===== src/rtl/imem_uart_loader.sv =====
// Boot loader: receives a little-endian program image over an 8N1 UART, writes it
// word by word into instruction memory and holds the CPU in reset until loading completes.
module imem_uart_loader #(
  parameter int CLKS_PER_BIT = 868,
  parameter int ADDR_WIDTH   = 8
) (
  input  logic                  clock,
  input  logic                  reset,
  input  logic                  uart_rx,
  input  logic                  reload,
  output logic                  imem_we,
  output logic [ADDR_WIDTH-1:0] imem_addr,
  output logic [31:0]           imem_wdata,
  output logic                  cpu_reset,
  output logic                  load_done,
  output logic                  load_error
);

  localparam int                CNT_W     = $clog2(CLKS_PER_BIT);
  localparam logic [CNT_W-1:0]  BIT_LAST  = CNT_W'(CLKS_PER_BIT - 1);
  localparam logic [CNT_W-1:0]  HALF_LAST = CNT_W'(CLKS_PER_BIT / 2 - 1);
  localparam logic [16:0]       MAX_WORDS = 17'(1) << ADDR_WIDTH;

  typedef enum logic [1:0] {RX_IDLE, RX_START, RX_DATA, RX_STOP} rx_state_t;
  typedef enum logic [2:0] {LD_CNT_LO, LD_CNT_HI, LD_DATA, LD_WRITE, LD_DONE, LD_ERROR} ld_state_t;

  // ---------------- UART receiver ----------------
  logic             rx_meta, rx_sync;
  rx_state_t        rx_state_q, rx_state_d;
  logic [CNT_W-1:0] clk_cnt_q, clk_cnt_d;
  logic [2:0]       bit_idx_q, bit_idx_d;
  logic [7:0]       shift_q, shift_d;
  logic             byte_valid_q, byte_valid_d;
  logic             frame_err_q, frame_err_d;

  // Synchroniser resets to the idle-high line level so reset release never looks like a start bit.
  always_ff @(posedge clock or negedge reset) begin
    if (!reset) begin
      rx_meta <= 1'b1;
      rx_sync <= 1'b1;
    end else begin
      rx_meta <= uart_rx;
      rx_sync <= rx_meta;
    end
  end

  // NOTE: every combinational output gets a default first so no path leaves it unassigned (no latches).
  always_comb begin
    rx_state_d   = rx_state_q;
    clk_cnt_d    = clk_cnt_q + 1'b1;
    bit_idx_d    = bit_idx_q;
    shift_d      = shift_q;
    byte_valid_d = 1'b0;
    frame_err_d  = 1'b0;
    case (rx_state_q)
      RX_IDLE: begin
        clk_cnt_d = '0;
        if (!rx_sync) rx_state_d = RX_START;
      end
      RX_START: if (clk_cnt_q == HALF_LAST) begin
        clk_cnt_d  = '0;
        bit_idx_d  = '0;
        rx_state_d = rx_sync ? RX_IDLE : RX_DATA;
      end
      RX_DATA: if (clk_cnt_q == BIT_LAST) begin
        clk_cnt_d = '0;
        shift_d   = {rx_sync, shift_q[7:1]};
        bit_idx_d = bit_idx_q + 1'b1;
        if (bit_idx_q == 3'd7) rx_state_d = RX_STOP;
      end
      RX_STOP: if (clk_cnt_q == BIT_LAST) begin
        clk_cnt_d    = '0;
        byte_valid_d = rx_sync;
        frame_err_d  = !rx_sync;
        rx_state_d   = RX_IDLE;
      end
      default: rx_state_d = RX_IDLE;
    endcase
  end

  // NOTE: sequential state is updated only with non-blocking assignments so all flops see pre-edge values.
  always_ff @(posedge clock or negedge reset) begin
    if (!reset) begin
      rx_state_q   <= RX_IDLE;
      clk_cnt_q    <= '0;
      bit_idx_q    <= '0;
      shift_q      <= '0;
      byte_valid_q <= 1'b0;
      frame_err_q  <= 1'b0;
    end else begin
      rx_state_q   <= rx_state_d;
      clk_cnt_q    <= clk_cnt_d;
      bit_idx_q    <= bit_idx_d;
      shift_q      <= shift_d;
      byte_valid_q <= byte_valid_d;
      frame_err_q  <= frame_err_d;
    end
  end

  // ---------------- Image loader ----------------
  ld_state_t             ld_state_q, ld_state_d;
  logic [15:0]           count_q, count_d;
  logic [ADDR_WIDTH:0]   word_cnt_q, word_cnt_d;
  logic [1:0]            byte_idx_q, byte_idx_d;
  logic [23:0]           lanes_q, lanes_d;
  logic [ADDR_WIDTH-1:0] addr_d;
  logic [31:0]           wdata_d;
  logic [15:0]           n_words;
  logic                  last_word;

  assign n_words   = {shift_q, count_q[7:0]};
  assign last_word = (17'(word_cnt_q) + 17'd1) == {1'b0, count_q};

  always_comb begin
    ld_state_d = ld_state_q;
    count_d    = count_q;
    word_cnt_d = word_cnt_q;
    byte_idx_d = byte_idx_q;
    lanes_d    = lanes_q;
    addr_d     = imem_addr;
    wdata_d    = imem_wdata;
    case (ld_state_q)
      LD_CNT_LO:
        if (frame_err_q) ld_state_d = LD_ERROR;
        else if (byte_valid_q) begin
          count_d[7:0] = shift_q;
          ld_state_d   = LD_CNT_HI;
        end
      LD_CNT_HI:
        if (frame_err_q) ld_state_d = LD_ERROR;
        else if (byte_valid_q) begin
          count_d[15:8] = shift_q;
          byte_idx_d    = '0;
          if ({1'b0, n_words} > MAX_WORDS) ld_state_d = LD_ERROR;
          else if (n_words == 16'd0)       ld_state_d = LD_DONE;
          else                             ld_state_d = LD_DATA;
        end
      LD_DATA:
        if (frame_err_q) ld_state_d = LD_ERROR;
        else if (byte_valid_q) begin
          byte_idx_d = byte_idx_q + 1'b1;
          if (byte_idx_q == 2'd3) begin
            // Word is captured here so address/data are stable for the whole write cycle.
            wdata_d    = {shift_q, lanes_q};
            addr_d     = word_cnt_q[ADDR_WIDTH-1:0];
            ld_state_d = LD_WRITE;
          end else begin
            lanes_d[{byte_idx_q, 3'b000} +: 8] = shift_q;
          end
        end
      LD_WRITE: begin
        word_cnt_d = word_cnt_q + 1'b1;
        byte_idx_d = '0;
        ld_state_d = last_word ? LD_DONE : LD_DATA;
      end
      LD_DONE, LD_ERROR:
        if (reload) begin
          count_d    = '0;
          word_cnt_d = '0;
          byte_idx_d = '0;
          ld_state_d = LD_CNT_LO;
        end
      default: ld_state_d = LD_ERROR;
    endcase
  end

  always_ff @(posedge clock or negedge reset) begin
    if (!reset) begin
      ld_state_q <= LD_CNT_LO;
      count_q    <= '0;
      word_cnt_q <= '0;
      byte_idx_q <= '0;
      lanes_q    <= '0;
      imem_addr  <= '0;
      imem_wdata <= '0;
    end else begin
      ld_state_q <= ld_state_d;
      count_q    <= count_d;
      word_cnt_q <= word_cnt_d;
      byte_idx_q <= byte_idx_d;
      lanes_q    <= lanes_d;
      imem_addr  <= addr_d;
      imem_wdata <= wdata_d;
    end
  end

  assign imem_we    = (ld_state_q == LD_WRITE);
  assign cpu_reset  = (ld_state_q != LD_DONE);
  assign load_done  = (ld_state_q == LD_DONE);
  assign load_error = (ld_state_q == LD_ERROR);

endmodule


===== config.mk =====
export PLATFORM = ihp-sg13g2
export DESIGN_NAME = imem_uart_loader
export DESIGN_NICKNAME = d
export VERILOG_FILES = /design/src/rtl/imem_uart_loader.sv
export SDC_FILE = /design/constraint.sdc
export NUM_CORES = 1
export LEC_CHECK = 0
export BUFFER_PORTS_ARGS = -buffer_cell sg13g2_buf_2
export CORE_MARGIN = 25
export CORE_UTILIZATION = 25
export DETAILED_ROUTE_END_ITERATION = 7
export GPL_TIMING_DRIVEN = 0
export PLACE_DENSITY = 0.44
export SYNTH_ARGS = -nofsm -noshare
export SYNTH_HDL_FRONTEND = slang
export SYNTH_SLANG_ARGS = --single-unit

===== constraint.sdc =====
create_clock -name clock -period 2.4 [get_ports clock]
set_clock_uncertainty 0.1 [all_clocks]
set_input_delay 0.48 -clock clock [delete_from_list [all_inputs] [get_ports clock]]
set_output_delay 0.48 -clock clock [all_outputs]
set_load 0.005 [all_outputs]

* Word level (Yosys, flattened, before mapping)
Index checks and enable logic that the tools add are counted.
** Word-level totals
- Bits in latches :: 0
- Bits in writable memories :: 0
- Logic and storage cells :: 121
- Input bits :: 4
- Bits in read-only memories :: 0
- Memories kept :: 0
- Flip-flop bits (word level) :: 121
** Cells by class
- Bitwise operators :: 2
- Div/mod/pow operators :: 0
- $mul :: 0
- $add $sub $neg :: 6
- Shift operators :: 2
- Reduce and logical (&&, ||, !) cells :: 21
- Muxes and demuxes :: 43
- $lt $le $gt $ge :: 1
- Equal/unequal tests :: 30
** Operator list (number)
- $mux 3 :: 13
- $pmux 8 s2 :: 2
- $pmux 10 s3 :: 1
- $bwmux 24 :: 1
- $ne 2x2->1 const B :: 12
- $shift 8x7->24 const A :: 1
- $shiftx 8x7->24 :: 1
- $mux 2 :: 11
- $mux 10 :: 2
- $pmux 9 s2 :: 1
- $eq 10x16->1 :: 1
- $gt 16x9->1 const B :: 1
- $logic_not 16->1 :: 1
- $mux 16 :: 1
- $mux 8 :: 2
- $pmux 2 s4 :: 2
- $reduce_and 4->1 :: 4
- $ne 3x3->1 const B :: 5
- $pmux 3 s5 :: 1
- $add 10x1->10 const B :: 1
- $add 9x1->10 const B :: 1
- $eq 10x10->1 const B :: 1
- $eq 10x9->1 const B :: 1
- $reduce_and 5->1 :: 2
- other kinds (22) :: 36

* Logic depth before layout (Yosys ltp)
Gate-level depths: netlist (run 1).
- Depth in word-level cells :: 6
- Gate-level depth with buffers :: 8
- Gate-level depth less buffers :: 7

* Worst setup path after synthesis (run 1)
OpenSTA, ideal clock, no wires.
- Kind :: register -> output
- Start point :: register ld_state_q[0]
- End point :: output port imem_we
- Path buffers :: 2
- Path slack :: 1.123 ns
- Data required time :: 1.820 ns
- Cell stages (with the launch flop) :: 7
- Arrival time :: 0.697 ns
- Cell sequence :: dfrbpq_1 > buf_2 > inv_2 > nor2_1 > nand2_2 > inv_2 > buf_2
** Between the ends
- Word-level cells in the longest chain between the ends :: 1
** Ends and longest elaborated chain
- from (decl) :: RTL line 101 : ld_state_t ld_state_q, ld_state_d;
- from (signal assigned) :: RTL line 177 : ld_state_q <= ld_state_d;
- $eq 3x2->1 :: RTL line 187 : assign imem_we = (ld_state_q == LD_WRITE);
- to (decl) :: RTL line 11 : output logic imem_we,
No other way between the ends.

* Worst setup path after layout (run 1)
- Start point :: register ld_state_q[2]
- End point :: output port imem_we
Same word-level chain as after synthesis.

==> reports/summary.json, run 1 <==
{
  "critical_path": {
    "cpPeakStageDelay_ns": 0.18,
    "path_class": "reg -> out",
    "endpoint_kind": "primary output",
    "critical_path.top_delay_family": "buffers and inverters",
    "critical_path_required_ns": 1.82,
    "crit_path_max_fanout": 8,
    "timing.critical_path.cells": "buf_4 > buf_1 > nor2_1 > nand2_2 > inv_2 > buf_2 > buf_2",
    "crit_top_cell": "buf_2",
    "crit-reg2reg-launch": "ld_state_q[2]",
    "critical_path_arrival_ns": 1.38,
    "worstSetupStartpointType": "register",
    "critPathSlowestCell": "nand2_2",
    "critPathBufInv": 5,
    "critical_path_startpoint": "ld_state_q[2]"
  },
  "detailed_routing": {
    "drt_pass1_iterations": 4,
    "first_iter_violations": 195,
    "number_of_nets_with_antenna_violations_after_routing": 0,
    "routed_wire_length_per_instance_um": 30.72,
    "vias_per_cell": 6.156,
    "drcViolationCount": 0,
    "via_count_of_the_routed_design": 3823,
    "sum_of_routed_wire_length_over_all_layers_um": 19080
  },
  "layout": {
    "final_core_utilization": 0.3141,
    "post_route_cells_drive_above_1_share": 0.2029,
    "final_layout_net_count": 620,
    "design_area_um2": 12390,
    "filler_instances": 2535,
    "post_layout_instance_count_excluding_filler_cells": 621,
    "antenna-diode-count": 0,
    "area_delta_synth_final_pct": 22.04
  },
  "power": {
    "power.sequential.fraction": 0.473,
    "power.density_nw_per_um2": 479.8,
    "leakage_nw": 1777,
    "clkPwrFrac": 0.465,
    "netSwitchingPower_mw": 1.018,
    "power_switching_share": 0.1712,
    "fin_total_pwr_mw": 5.945,
    "max-vdd-ir-drop_mv": 4.658,
    "combinational_fraction_of_design_power": 0.062,
    "intPower_mw": 4.925
  },
  "logic_synthesis": {
    "ys_ff_latch": 121,
    "yosys.area.top_type_share": 0.5839,
    "post_synth.cell_area_avg_um2": 21.11,
    "synth_cell_types": 33,
    "post_synth_most_frequent_cells": "dfrbpq_1, mux2_1, nor2_1, nand2_1, o21ai_1",
    "post-synth-top-area-cell": "dfrbpq_1",
    "netlist_area_before_placement_um2": 10150,
    "syn_inst": 481,
    "ys_seq_area_frac": 0.5839,
    "ys_dominant_reg_cell": "dfrbpq_1",
    "mappedNetlistNets": 485,
    "synth.top_cells.by_area": "dfrbpq_1, mux2_1, o21ai_1",
    "synth.most_common_cell": "dfrbpq_1",
    "synth-warning-count": 1
  },
  "timing": {
    "tightestPinTransition_ns": 0.3143,
    "timing.final.crit_period_ns": 1.957,
    "slew_viol_final": 0,
    "hold_viol_final": 0,
    "tns_ns": 0,
    "fanout_violations": 1,
    "max_freq_ghz": 0.5110,
    "slew-limit-headroom": 0.8747,
    "setup_viol": 0,
    "setup_ws_final_ns": 0.4431,
    "timing.hold.ws_ns": 0.09120,
    "post-route-period-util": 0.8154,
    "unrepaired_setup_endpoints_after_global_routing": "false"
  },
  "grt": {
    "maximum_number_of_pins_on_one_net_before_global_route_repair": 17,
    "first_global_vias": 4223,
    "antenna_found_initial": 0,
    "grtUsageTotal": 0.04184,
    "grt_first_pass_wirelength_um": 29590,
    "grt-ovfl-total": 0
  },
  "die": {
    "initial_cell_density_of_the_core": 0.2574,
    "dieArea_um2": 63260,
    "floorplan.die.height_um": 251.5,
    "std_cell_rows": 52,
    "placeableCoreArea_um2": 39440,
    "pin_count": 48,
    "tapCellCount": 0,
    "chipWidth_um": 251.5
  },
  "clocking": {
    "h-tree-depth": 5,
    "cts_num_sinks": 121,
    "tritoncts": "built",
    "cts.clk_slew.worst_paths_ns": 0.02,
    "clockBufferDepth": 3,
    "ctsRootBufferMaster": "buf_8",
    "cts_hold_buf": 0,
    "cts_post_setup_buffers_inserted": 0,
    "insertion_delay_ns": 0.37,
    "cts_inserted_buffers": 49,
    "post_cts_resize_count": 0
  },
  "run": {
    "drv.max_cap_violation_count": 0
  },
  "placement": {
    "gp_routability_congestion": 0.4731,
    "port-buffer-count": 47,
    "place_area_um2": 10850,
    "post-dp-hpwl_um": 14140,
    "placed_cells_incl_taps": 565,
    "preCtsSetupSlack_ns": 0.5065
  },
  "outcome": {
    "failed_checks": "fanout limit",
    "outcome": "finished, violations left"
  },
  "hold_path": {
    "hold_path_class": "reg -> reg",
    "worst_hold_startpoint": "rx_meta"
  }
}
==> worst reg2reg max path: stages (launching register included) <==
cell	delay, ns
dfrbpq_1	0.17
buf_4	0.08
buf_1	0.13
nor2_1	0.11
nand2_1	0.11
or2_1	0.18
nor2_2	0.22
buf_8	0.15
buf_1	0.27
mux2_1	0.23
==> power groups by stage <==
stage | combinational (mW) | clock [mW] | sequential [mW]
finish | 0.368 | 2.77 | 2.81
global route | 0.409 | 2.90 | 2.81
CTS | 0.370 | 2.79 | 2.81
detailed placement | 0.368 | 0 | 2.83
global placement | 0.346 | 0 | 2.84
floorplan | 0.244 | 0 | 2.83
==> per-layer routing <==
| metal | vias up | share of wire | track usage | routed length, um |
|---|---|---|---|---|
| Metal2 | 1751 | 0.52 | 0.09696 | 10010 |
| Metal3 | 40 | 0.47 | 0.07270 | 8918 |
| Metal1 | 2032 | - | - | - |
| Metal5 | - | 0 | 0 | 0 |
| Metal4 | 0 | 0.0075 | 0 | 144 |
==> sequential cells by signal (all words and copies together), names as in the netlist <==
| name | cells |
|---|---|
| word_cnt_q | 9 |
| frame_err_q | 1 |
| imem_wdata | 32 |
| ld_state_q | 3 |
| imem_addr | 8 |
| rx_sync | 1 |
| clk_cnt_q | 10 |
| count_q | 16 |
| rx_meta | 1 |
| byte_valid_q | 1 |
| rx_state_q | 2 |
| shift_q | 8 |
| byte_idx_q | 2 |
| lanes_q | 24 |
| bit_idx_q | 3 |
==> path summary, 6_finish.rpt <==
check | slack (ns) | cells past startpoint | end
min in group asynchronous | 0.51 | 3 | shift_q[5]
worst min-delay path | 0.09 | 0 | rx_sync
max in group asynchronous | 1.07 | 5 | clk_cnt_q[7]
worst max-delay path | 0.44 | 7 | imem_we
worst max register to register | 0.54 | 9 | imem_wdata[30]
worst min register to register | 0.09 | 0 | rx_sync
==> cells by family (layout without fill, tap and decap cells) <==
| group | Yosys count | in the layout | share of synthesized area |
|---|---|---|---|
| AND/OR/NAND/NOR | 138 | 138 | 0.1226 |
| flip-flops | 121 | 121 | 0.5839 |
| multiplexers | 90 | 90 | 0.1609 |
| buffers and inverters | 58 | 198 | 0.05219 |
| AO/OA/AOI/OAI | 56 | 56 | 0.05467 |
| XOR/XNOR | 18 | 18 | 0.02574 |
==> cell type report <==
class                           instances  area, um^2  share of cell area
Clock inverter                          7       38.10            0.003076
Clock buffer                           49        1504              0.1214
Timing Repair Buffer                   84       694.9             0.05609
Buffer                                 37       411.9             0.03325
Inverter                               21       117.9            0.009520
Multi-Input combinational cell        302        3694              0.2982
Sequential cell                       121        5928              0.4785
==> layout by cell type, fill, tap and decap left out, types with 5 or more instances in the layout <==
| master | count |
|---|---|
| dfrbpq_1 | 121 |
| nor2b_1 | 5 |
| nor3_1 | 10 |
| nand2_1 | 29 |
| and2_1 | 11 |
| mux2_1 | 90 |
| a21o_1 | 5 |
| inv_1 | 26 |
| nor4_1 | 9 |
| buf_1 | 52 |
| buf_2 | 60 |
| buf_16 | 16 |
| nor2_1 | 32 |
| a21oi_1 | 12 |
| o21ai_1 | 29 |
| buf_8 | 39 |
| nand4_1 | 7 |
| nand2b_1 | 6 |
| xor2_1 | 8 |
| nand3_1 | 10 |
| xnor2_1 | 10 |
| a22oi_1 | 7 |
(Power assumes the default switching activity.)
==> inputs of run 2 (changes only) <==
ABC_AREA = 1   (was unset)
PLACE_DENSITY = 0.45   (was 0.44)
clock period = 1.9 ns   (was 2.4 ns; I/O delays follow)
==> run 2 against run 1 <==
Compared with the run above:
- the flow still finishes with violations (fanout limit)
- synthesized cell count increased by 19%
- power increased by 35%
- clock-buffer cell count unchanged
- clock power increased by 26%
- worst hold slack got worse by 0.062 ns
- first-iteration DRC count decreased by 17%
- design area decreased by 2.1%
- highest routed layer unchanged
==> reports/summary.json, run 2 <==
{
  "clocking": {
    "cts_inserted_buffers": {"value": 49, "change": "unchanged"},
    "cts.clk_slew.worst_paths": {"value": 0.02, "unit": "ns", "change": "about the same"},
    "h-tree-depth": {"value": 5, "change": "unchanged"},
    "cts_num_sinks": {"value": 121, "change": "unchanged"},
    "insertion_delay": {"value": 0.36, "unit": "ns", "change": "about the same"},
    "ctsRootBufferMaster": "buf_8",
    "tritoncts": "built",
    "clockBufferDepth": {"value": 3, "change": "unchanged"},
    "cts_hold_buf": {"value": 0, "change": "unchanged"}
  },
  "timing": {
    "hold_viol_final": {"value": 0, "change": "unchanged"},
    "timing.final.crit_period_ns": 1.774,
    "setup_ws_final": {"value": 0.1262, "unit": "ns", "change": "-0.3170 ns"},
    "max_freq_ghz": 0.5638,
    "tightestPinTransition": {"value": 0.2769, "unit": "ns", "change": "-0.03739 ns"},
    "unrepaired_setup_endpoints_after_global_routing": "false",
    "fanout_violations": {"value": 1, "change": "unchanged"},
    "slew-limit-headroom": {"value": 0.8896, "change": "+0.01491"},
    "setup_viol": {"value": 0, "change": "unchanged"},
    "slew_viol_final": {"value": 0, "change": "unchanged"},
    "post-route-period-util": 0.9336
  },
  "die": {
    "tapCellCount": {"value": 0, "change": "unchanged"},
    "dieArea": {"value": 61840, "unit": "um^2", "change": "-2.2%"},
    "std_cell_rows": {"value": 52, "change": "unchanged"},
    "pin_count": {"value": 48, "change": "unchanged"},
    "initial_cell_density_of_the_core": {"value": 0.2533, "change": "-0.004148"},
    "placeableCoreArea": {"value": 38970, "unit": "um^2", "change": "-1.2%"},
    "chipWidth": {"value": 248.7, "unit": "um", "change": "-1.1%"},
    "floorplan.die.height": {"value": 248.7, "unit": "um", "change": "-1.1%"}
  },
  "grt": {
    "grt_first_pass_wirelength": {"value": 30330, "unit": "um", "change": "+2.5%"},
    "maximum_number_of_pins_on_one_net_before_global_route_repair": {"value": 17, "change": "unchanged"},
    "top_usage_layer": "Metal2",
    "globalRoutemetal3Util": {"value": 0.07274, "change": "about the same"},
    "grtUsagemetal2": {"value": 0.1013, "change": "+0.004371"},
    "grt-ovfl-total": {"value": 0, "change": "unchanged"},
    "antenna_found_initial": {"value": 0, "change": "unchanged"},
    "first_global_vias": {"value": 4515, "change": "+6.9%"},
    "grtUsageTotal": {"value": 0.04283, "change": "+0.0009870"},
    "metal4_usage": {"value": 0, "change": "unchanged"}
  },
  "layout": {
    "design_area": {"value": 12130, "unit": "um^2", "change": "-2.1%"},
    "antenna-diode-count": {"value": 0, "change": "unchanged"},
    "layout_top_registers": "imem_wdata (32), lanes_q (24), count_q (16)",
    "area_delta_synth_final_pct": 22.89,
    "final_common_cell": "dfrbpq_1",
    "post_route_cells_drive_above_1_share": {"value": 0.1840, "change": "-0.01891"},
    "final_core_utilization": {"value": 0.3112, "change": "-0.002902"},
    "max_reg_flops": {"value": 32, "change": "unchanged"},
    "top_library_cells_by_usage_in_the_layout_fill_and_taps_aside": "dfrbpq_1, nand2_1, o21ai_1",
    "largest-register": "imem_wdata",
    "final_layout_net_count": {"value": 711, "change": "+15%"}
  },
  "logic_synthesis": {
    "mappedNetlistNets": {"value": 574, "change": "+18%"},
    "netlist_area_before_placement": {"value": 9869, "unit": "um^2", "change": "-2.8%"},
    "post-synth-top-area-cell": "dfrbpq_1",
    "synth_cell_types": {"value": 27, "change": "-18%"},
    "synth-warning-count": {"value": 1, "change": "unchanged"},
    "syn_inst": {"value": 570, "change": "+19%"},
    "synth.most_common_cell": "dfrbpq_1",
    "ys_ff_latch": {"value": 121, "change": "unchanged"},
    "synth.top_cells.by_area": "dfrbpq_1, nand2_1, o21ai_1",
    "post_synth.cell_area_avg": {"value": 17.31, "unit": "um^2", "change": "-18%"},
    "ys_seq_area_frac": {"value": 0.6007, "change": "+0.01674"},
    "ys_dominant_reg_cell": "dfrbpq_1",
    "post_synth_most_frequent_cells": "dfrbpq_1, nand2_1, o21ai_1, inv_1, nor2_1",
    "yosys.area.top_type_share": {"value": 0.6007, "change": "+0.01674"}
  },
  "detailed_routing": {
    "vias_per_cell": {"value": 5.959, "change": "-3.2%"},
    "via_count_of_the_routed_design": {"value": 4243, "change": "+11%"},
    "drcViolationCount": {"value": 0, "change": "unchanged"},
    "first_iter_violations": {"value": 161, "change": "-17%"},
    "routed_wire_length_per_instance": {"value": 27.41, "unit": "um", "change": "-11%"},
    "number_of_nets_with_antenna_violations_after_routing": {"value": 0, "change": "unchanged"},
    "sum_of_routed_wire_length_over_all_layers": {"value": 19520, "unit": "um", "change": "+2.3%"},
    "drt_pass1_iterations": {"value": 4, "change": "unchanged"}
  },
  "critical_path": {
    "critPathSlowestCell": "mux2_1",
    "worstSetupStartpointType": "register",
    "r2r.worst_path.cells": {"value": 14, "change": "+5"},
    "critical_path_arrival": {"value": 1.92, "unit": "ns", "change": "+0.54 ns"},
    "timing.critical_path.cells": "buf_4 > inv_1 > nor2_1 > buf_4 > buf_2 > inv_2 > nor2_1 > a21oi_1 > inv_1 > nor4_2 > buf_2 > buf_8 > buf_1 > mux2_1",
    "crit_path_max_fanout": {"value": 8, "change": "unchanged"},
    "endpoint_kind": "register",
    "critical_path_required": {"value": 2.04, "unit": "ns", "change": "+0.22 ns"},
    "path_class": "reg -> reg",
    "cpPeakStageDelay": {"value": 0.20, "unit": "ns", "change": "+0.02 ns"}
  },
  "hold_path": {
    "min_delay_path_depth": {"value": 2, "change": "+2"},
    "hold_path_class": "in -> reg"
  },
  "outcome": {
    "outcome": "finished, violations left",
    "failed_checks": "fanout limit"
  },
  "power": {
    "fin_total_pwr": {"value": 8.049, "unit": "mW", "change": "+35%"},
    "leakage": {"value": 1752, "unit": "nW", "change": "-1.4%"},
    "max-vdd-ir-drop": {"value": 12.27, "unit": "mV", "change": "+160%"},
    "power.density": {"value": 663.7, "unit": "nW/um^2", "change": "+38%"}
  },
  "run": {
    "drv.max_cap_violation_count": {"value": 0, "change": "unchanged"}
  },
  "placement": {
    "port-buffer-count": {"value": 47, "change": "unchanged"},
    "place_area": {"value": 10560, "unit": "um^2", "change": "-2.6%"},
    "gp_routability_congestion": {"value": 0.5060, "change": "+7.0%"},
    "post-dp-hpwl": {"value": 14780, "unit": "um", "change": "+4.5%"},
    "preCtsSetupSlack": {"value": 0.06001, "unit": "ns", "change": "-0.4465 ns"}
  }
}
-- run 2: worst paths after layout --
check	from	endpoint	slack, ns
min in group asynchronous	reset	count_q[7]	0.41
max in group asynchronous	reset	imem_wdata[4]	0.76
setup reg to reg	ld_state_q[2]	count_q[13]	0.13
hold reg to reg	rx_meta	rx_sync	0.09
setup / recovery	ld_state_q[2]	count_q[13]	0.13
hold / removal	uart_rx	rx_meta	0.03
-- run 2: what timing repair did --
item | 4_1_cts | 5_1_grt
resized for setup | 0 | 2
setup buffers | 0 | 2
endpoints found under the setup margin | 0 | 8
-- run 2: power by group --
part	internal, mW	switching (mW)
Combinational	0.318	0.549
Clock	2.50	0.980
Sequential	3.63	0.0716
Total	6.45	1.60
-- run 2: per-layer routing --
layer,up-vias,wire (um)
Metal5,-,0
Metal4,0,169
Metal3,35,9294
Metal2,1959,10060
Metal1,2249,-
-- run 2: area by class of cell --
class                           instances  area, um^2
Clock buffer                           49        1504
Fill cell                            2544       26840
Buffer                                 21       214.1
Timing Repair Buffer                   86       713.1
Multi-Input combinational cell        360        3355
Sequential cell                       121        5928
Clock inverter                          7       38.10
Inverter                               68       375.6
-- run 2: stage by stage --
stage / cells / hold WS [ns] / setup TNS, ns
final: 712 / 0.02874 / 0
after global routing: 712 / 0.009533 / 0
after CTS: 710 / 0.01748 / 0
after detailed placement: 654 / 0.08422 / 0
after global placement: 617 / 0.08665 / -33.83
after floorplan: 570 / 0.08358 / 0
-- run 2: cells by family after synthesis --
logic type             count (synthesis)  synth area share
XOR/XNOR                               6          0.008825
multiplexers                          28           0.05148
AND/OR/NAND/NOR                      228            0.1877
buffers and inverters                 89           0.05975
AO/OA/AOI/OAI                         98           0.09155
flip-flops                           121            0.6007
-- run 2: critical path: cells and delay by family, from the launching register on --
family,cells,cell delay (ns)
buffers and inverters,9,0.85
and+or+nand+nor,3,0.25
muxes,1,0.20
DFF,1,0.16
AOI/OAI and AO/OA,1,0.08
==> inputs of run 3 (changes only) <==
CORE_UTILIZATION = 45   (was 25)
PLACE_DENSITY = 0.69   (was 0.45)
==> run 3 against run 2 <==
Compared with the run above:
- the flow still finishes with violations (fanout limit)
- clock power barely moved
- maximum frequency grew 1.9%
- critical path depth decreased by 5
- power rose by 0.18%
- largest cell class unchanged
==> reports/summary.json, run 3 (synthesis gave the netlist of run 2 again) <==
{
  "detailed_routing": {
    "metal2Wirelength": {"value": 9758, "unit": "um", "change": "-3.0%"},
    "routed_wire_length_per_instance": {"value": 26.04, "unit": "um", "change": "-5.0%"},
    "wl_metal4": {"value": 679, "unit": "um", "change": "+300%"},
    "sum_of_routed_wire_length_over_all_layers": {"value": 18540, "unit": "um", "change": "-5.0%"},
    "vias_per_cell": {"value": 6.048, "change": "+1.5%"},
    "drcViolationCount": {"value": 0, "change": "unchanged"},
    "metal3_routed_wl": {"value": 8106, "unit": "um", "change": "-13%"},
    "drt_pass1_iterations": {"value": 4, "change": "unchanged"},
    "number_of_nets_with_antenna_violations_after_routing": {"value": 0, "change": "unchanged"},
    "first_iter_violations": {"value": 278, "change": "+73%"},
    "via_count_of_the_routed_design": {"value": 4306, "change": "+1.5%"}
  },
  "die": {
    "tapCellCount": {"value": 0, "change": "unchanged"},
    "std_cell_rows": {"value": 38, "change": "-27%"},
    "pin_count": {"value": 48, "change": "unchanged"},
    "initial_cell_density_of_the_core": {"value": 0.4662, "change": "+0.2130"},
    "dieArea": {"value": 39240, "unit": "um^2", "change": "-37%"},
    "placeableCoreArea": {"value": 21170, "unit": "um^2", "change": "-46%"},
    "floorplan.die.height": {"value": 198.1, "unit": "um", "change": "-20%"},
    "chipWidth": {"value": 198.1, "unit": "um", "change": "-20%"}
  },
  "layout": {
    "filler_instances": {"value": 1090, "change": "-57%"},
    "area_delta_synth_final": {"value": 22.89, "unit": "%", "change": "unchanged"},
    "max_reg_flops": {"value": 32, "change": "unchanged"},
    "final_layout_net_count": {"value": 711, "change": "unchanged"},
    "antenna-diode-count": {"value": 0, "change": "unchanged"},
    "post_layout_instance_count_excluding_filler_cells": {"value": 712, "change": "unchanged"},
    "top_library_cells_by_usage_in_the_layout_fill_and_taps_aside": "dfrbpq_1, nand2_1, o21ai_1",
    "post_route_cells_drive_above_1_share": {"value": 0.1840, "change": "unchanged"},
    "final_common_cell": "dfrbpq_1",
    "largest-register": "imem_wdata",
    "layout_top_registers": "imem_wdata (32), lanes_q (24), count_q (16)"
  },
  "timing": {
    "tightestPinTransition": {"value": 0.2425, "unit": "ns", "change": "-0.03440 ns"},
    "timing.final.crit_period": {"value": 1.740, "unit": "ns", "change": "-0.03389 ns"},
    "max_freq": {"value": 0.5747, "unit": "GHz", "change": "+1.9%"},
    "unrepaired_setup_endpoints_after_global_routing": "false",
    "hold_viol_final": {"value": 0, "change": "unchanged"},
    "slew_viol_final": {"value": 0, "change": "unchanged"},
    "setup_viol": {"value": 0, "change": "unchanged"},
    "fanout_violations": {"value": 1, "change": "unchanged"},
    "post-route-period-util": {"value": 0.9157, "change": "-0.01784"},
    "setup_ws_final": {"value": 0.1601, "unit": "ns", "change": "+0.03389 ns"},
    "slew-limit-headroom": {"value": 0.9033, "change": "+0.01372"}
  },
  "grt": {
    "grt_first_pass_wirelength": {"value": 29300, "unit": "um", "change": "-3.4%"},
    "first_global_vias": {"value": 4410, "change": "-2.3%"},
    "antenna_found_initial": {"value": 0, "change": "unchanged"},
    "maximum_number_of_pins_on_one_net_before_global_route_repair": {"value": 17, "change": "unchanged"},
    "grtUsageTotal": {"value": 0.06470, "change": "+0.02187"},
    "grt-ovfl-total": {"value": 0, "change": "unchanged"}
  },
  "clocking": {
    "cts.clk_slew.worst_paths": {"value": 0.02, "unit": "ns", "change": "about the same"},
    "cts_inserted_buffers": {"value": 49, "change": "unchanged"},
    "h-tree-depth": {"value": 5, "change": "unchanged"},
    "ctsRootBufferMaster": "buf_8",
    "cts_num_sinks": {"value": 121, "change": "unchanged"},
    "tritoncts": "built",
    "clockBufferDepth": {"value": 3, "change": "unchanged"},
    "insertion_delay": {"value": 0.36, "unit": "ns", "change": "about the same"}
  },
  "critical_path": {
    "critical_path_arrival": {"value": 1.26, "unit": "ns", "change": "-0.66 ns"},
    "endpoint_kind": "primary output",
    "worstSetupStartpointType": "register",
    "critical_path_required": {"value": 1.42, "unit": "ns", "change": "-0.62 ns"},
    "crit_path_max_fanout": {"value": 8, "change": "unchanged"},
    "path_class": "reg -> out"
  },
  "placement": {
    "placed_cells_incl_taps": {"value": 654, "change": "unchanged"},
    "gp_routability_congestion": {"value": 0.5106, "change": "+0.91%"},
    "port-buffer-count": {"value": 47, "change": "unchanged"},
    "post-dp-hpwl": {"value": 13470, "unit": "um", "change": "-8.9%"},
    "preCtsSetupSlack": {"value": 0.1180, "unit": "ns", "change": "+0.05802 ns"}
  },
  "hold_path": {
    "hold_path_class": "in -> reg"
  },
  "run": {
    "drv.max_cap_violation_count": {"value": 0, "change": "unchanged"}
  },
  "outcome": {
    "failed_checks": "fanout limit",
    "outcome": "finished, violations left"
  },
  "power": {
    "leakage": {"value": 653.0, "unit": "nW", "change": "-63%"},
    "max-vdd-ir-drop": {"value": 32.98, "unit": "mV", "change": "+170%"},
    "power.density": {"value": 664.9, "unit": "nW/um^2", "change": "+0.18%"}
  }
}
run 3: cell counts in the layout (fill, tap and decap cells not counted):
Identical to the previous run, type by type.
run 3: worst max-delay path, stage by stage (launching register included):
cell      delay [ns]
dfrbpq_1        0.17
buf_4           0.10
inv_1           0.04
nor2_1          0.08
buf_4           0.12
buf_2           0.12
inv_2           0.07
nor2_2          0.08
inv_1           0.04
buf_2           0.07
run 3: cell type report:
type	instances	area, um^2	area share
plain buffers	21	214.1	0.01765
clock inverters	7	38.10	0.003142
repair buffers	86	713.1	0.05880
inverters	68	375.6	0.03097
clock buffers	49	1504	0.1240
multi-input cells	360	3355	0.2766
flip-flops and latches	121	5928	0.4888
run 3: worst paths after layout:
path	from	to	slack, ns	depth (start not counted)
setup / recovery	ld_state_q[2]	cpu_reset	0.16	9
hold / removal	uart_rx	rx_meta	0.03	2
setup reg to reg	ld_state_q[2]	count_q[12]	0.19	13
hold reg to reg	rx_meta	rx_sync	0.09	0
max in group asynchronous	reset	imem_wdata[15]	0.83	4
min in group asynchronous	reset	word_cnt_q[8]	0.31	2
run 3: metal layers:
metal	track usage	vias to the layer above	share of wire
Metal5	0	-	0
Metal4	0	0	0.037
Metal3	0.1015	89	0.44
Metal2	0.1640	1977	0.53
Metal1	-	2240	-
run 3: stage by stage:
step	hold WS, ns	setup TNS [ns]	area [um^2]	power, mW	utilization
CTS	0.01395	0	12110	8.061	0.5719
global placement	0.08444	-30.14	10290	4.512	0.4864
detailed placement	0.08422	0	10560	4.566	0.4991
finish	0.02547	0	12130	8.064	0.5729
global route	0.008584	0	12130	8.347	0.5729
floorplan	0.08358	0	9869	4.307	-
run 3: power by group:
group          total, mW  internal, mW  switching [mW]
registers           3.70          3.63          0.0721
logic              0.876         0.319           0.557
clock network       3.49          2.50           0.987
run 3: what timing repair did:
item,4_1_cts,5_1_grt
setup endpoints to repair,0,7
setup buffers,0,2
hold buffers,0,0
gates resized for setup,0,3
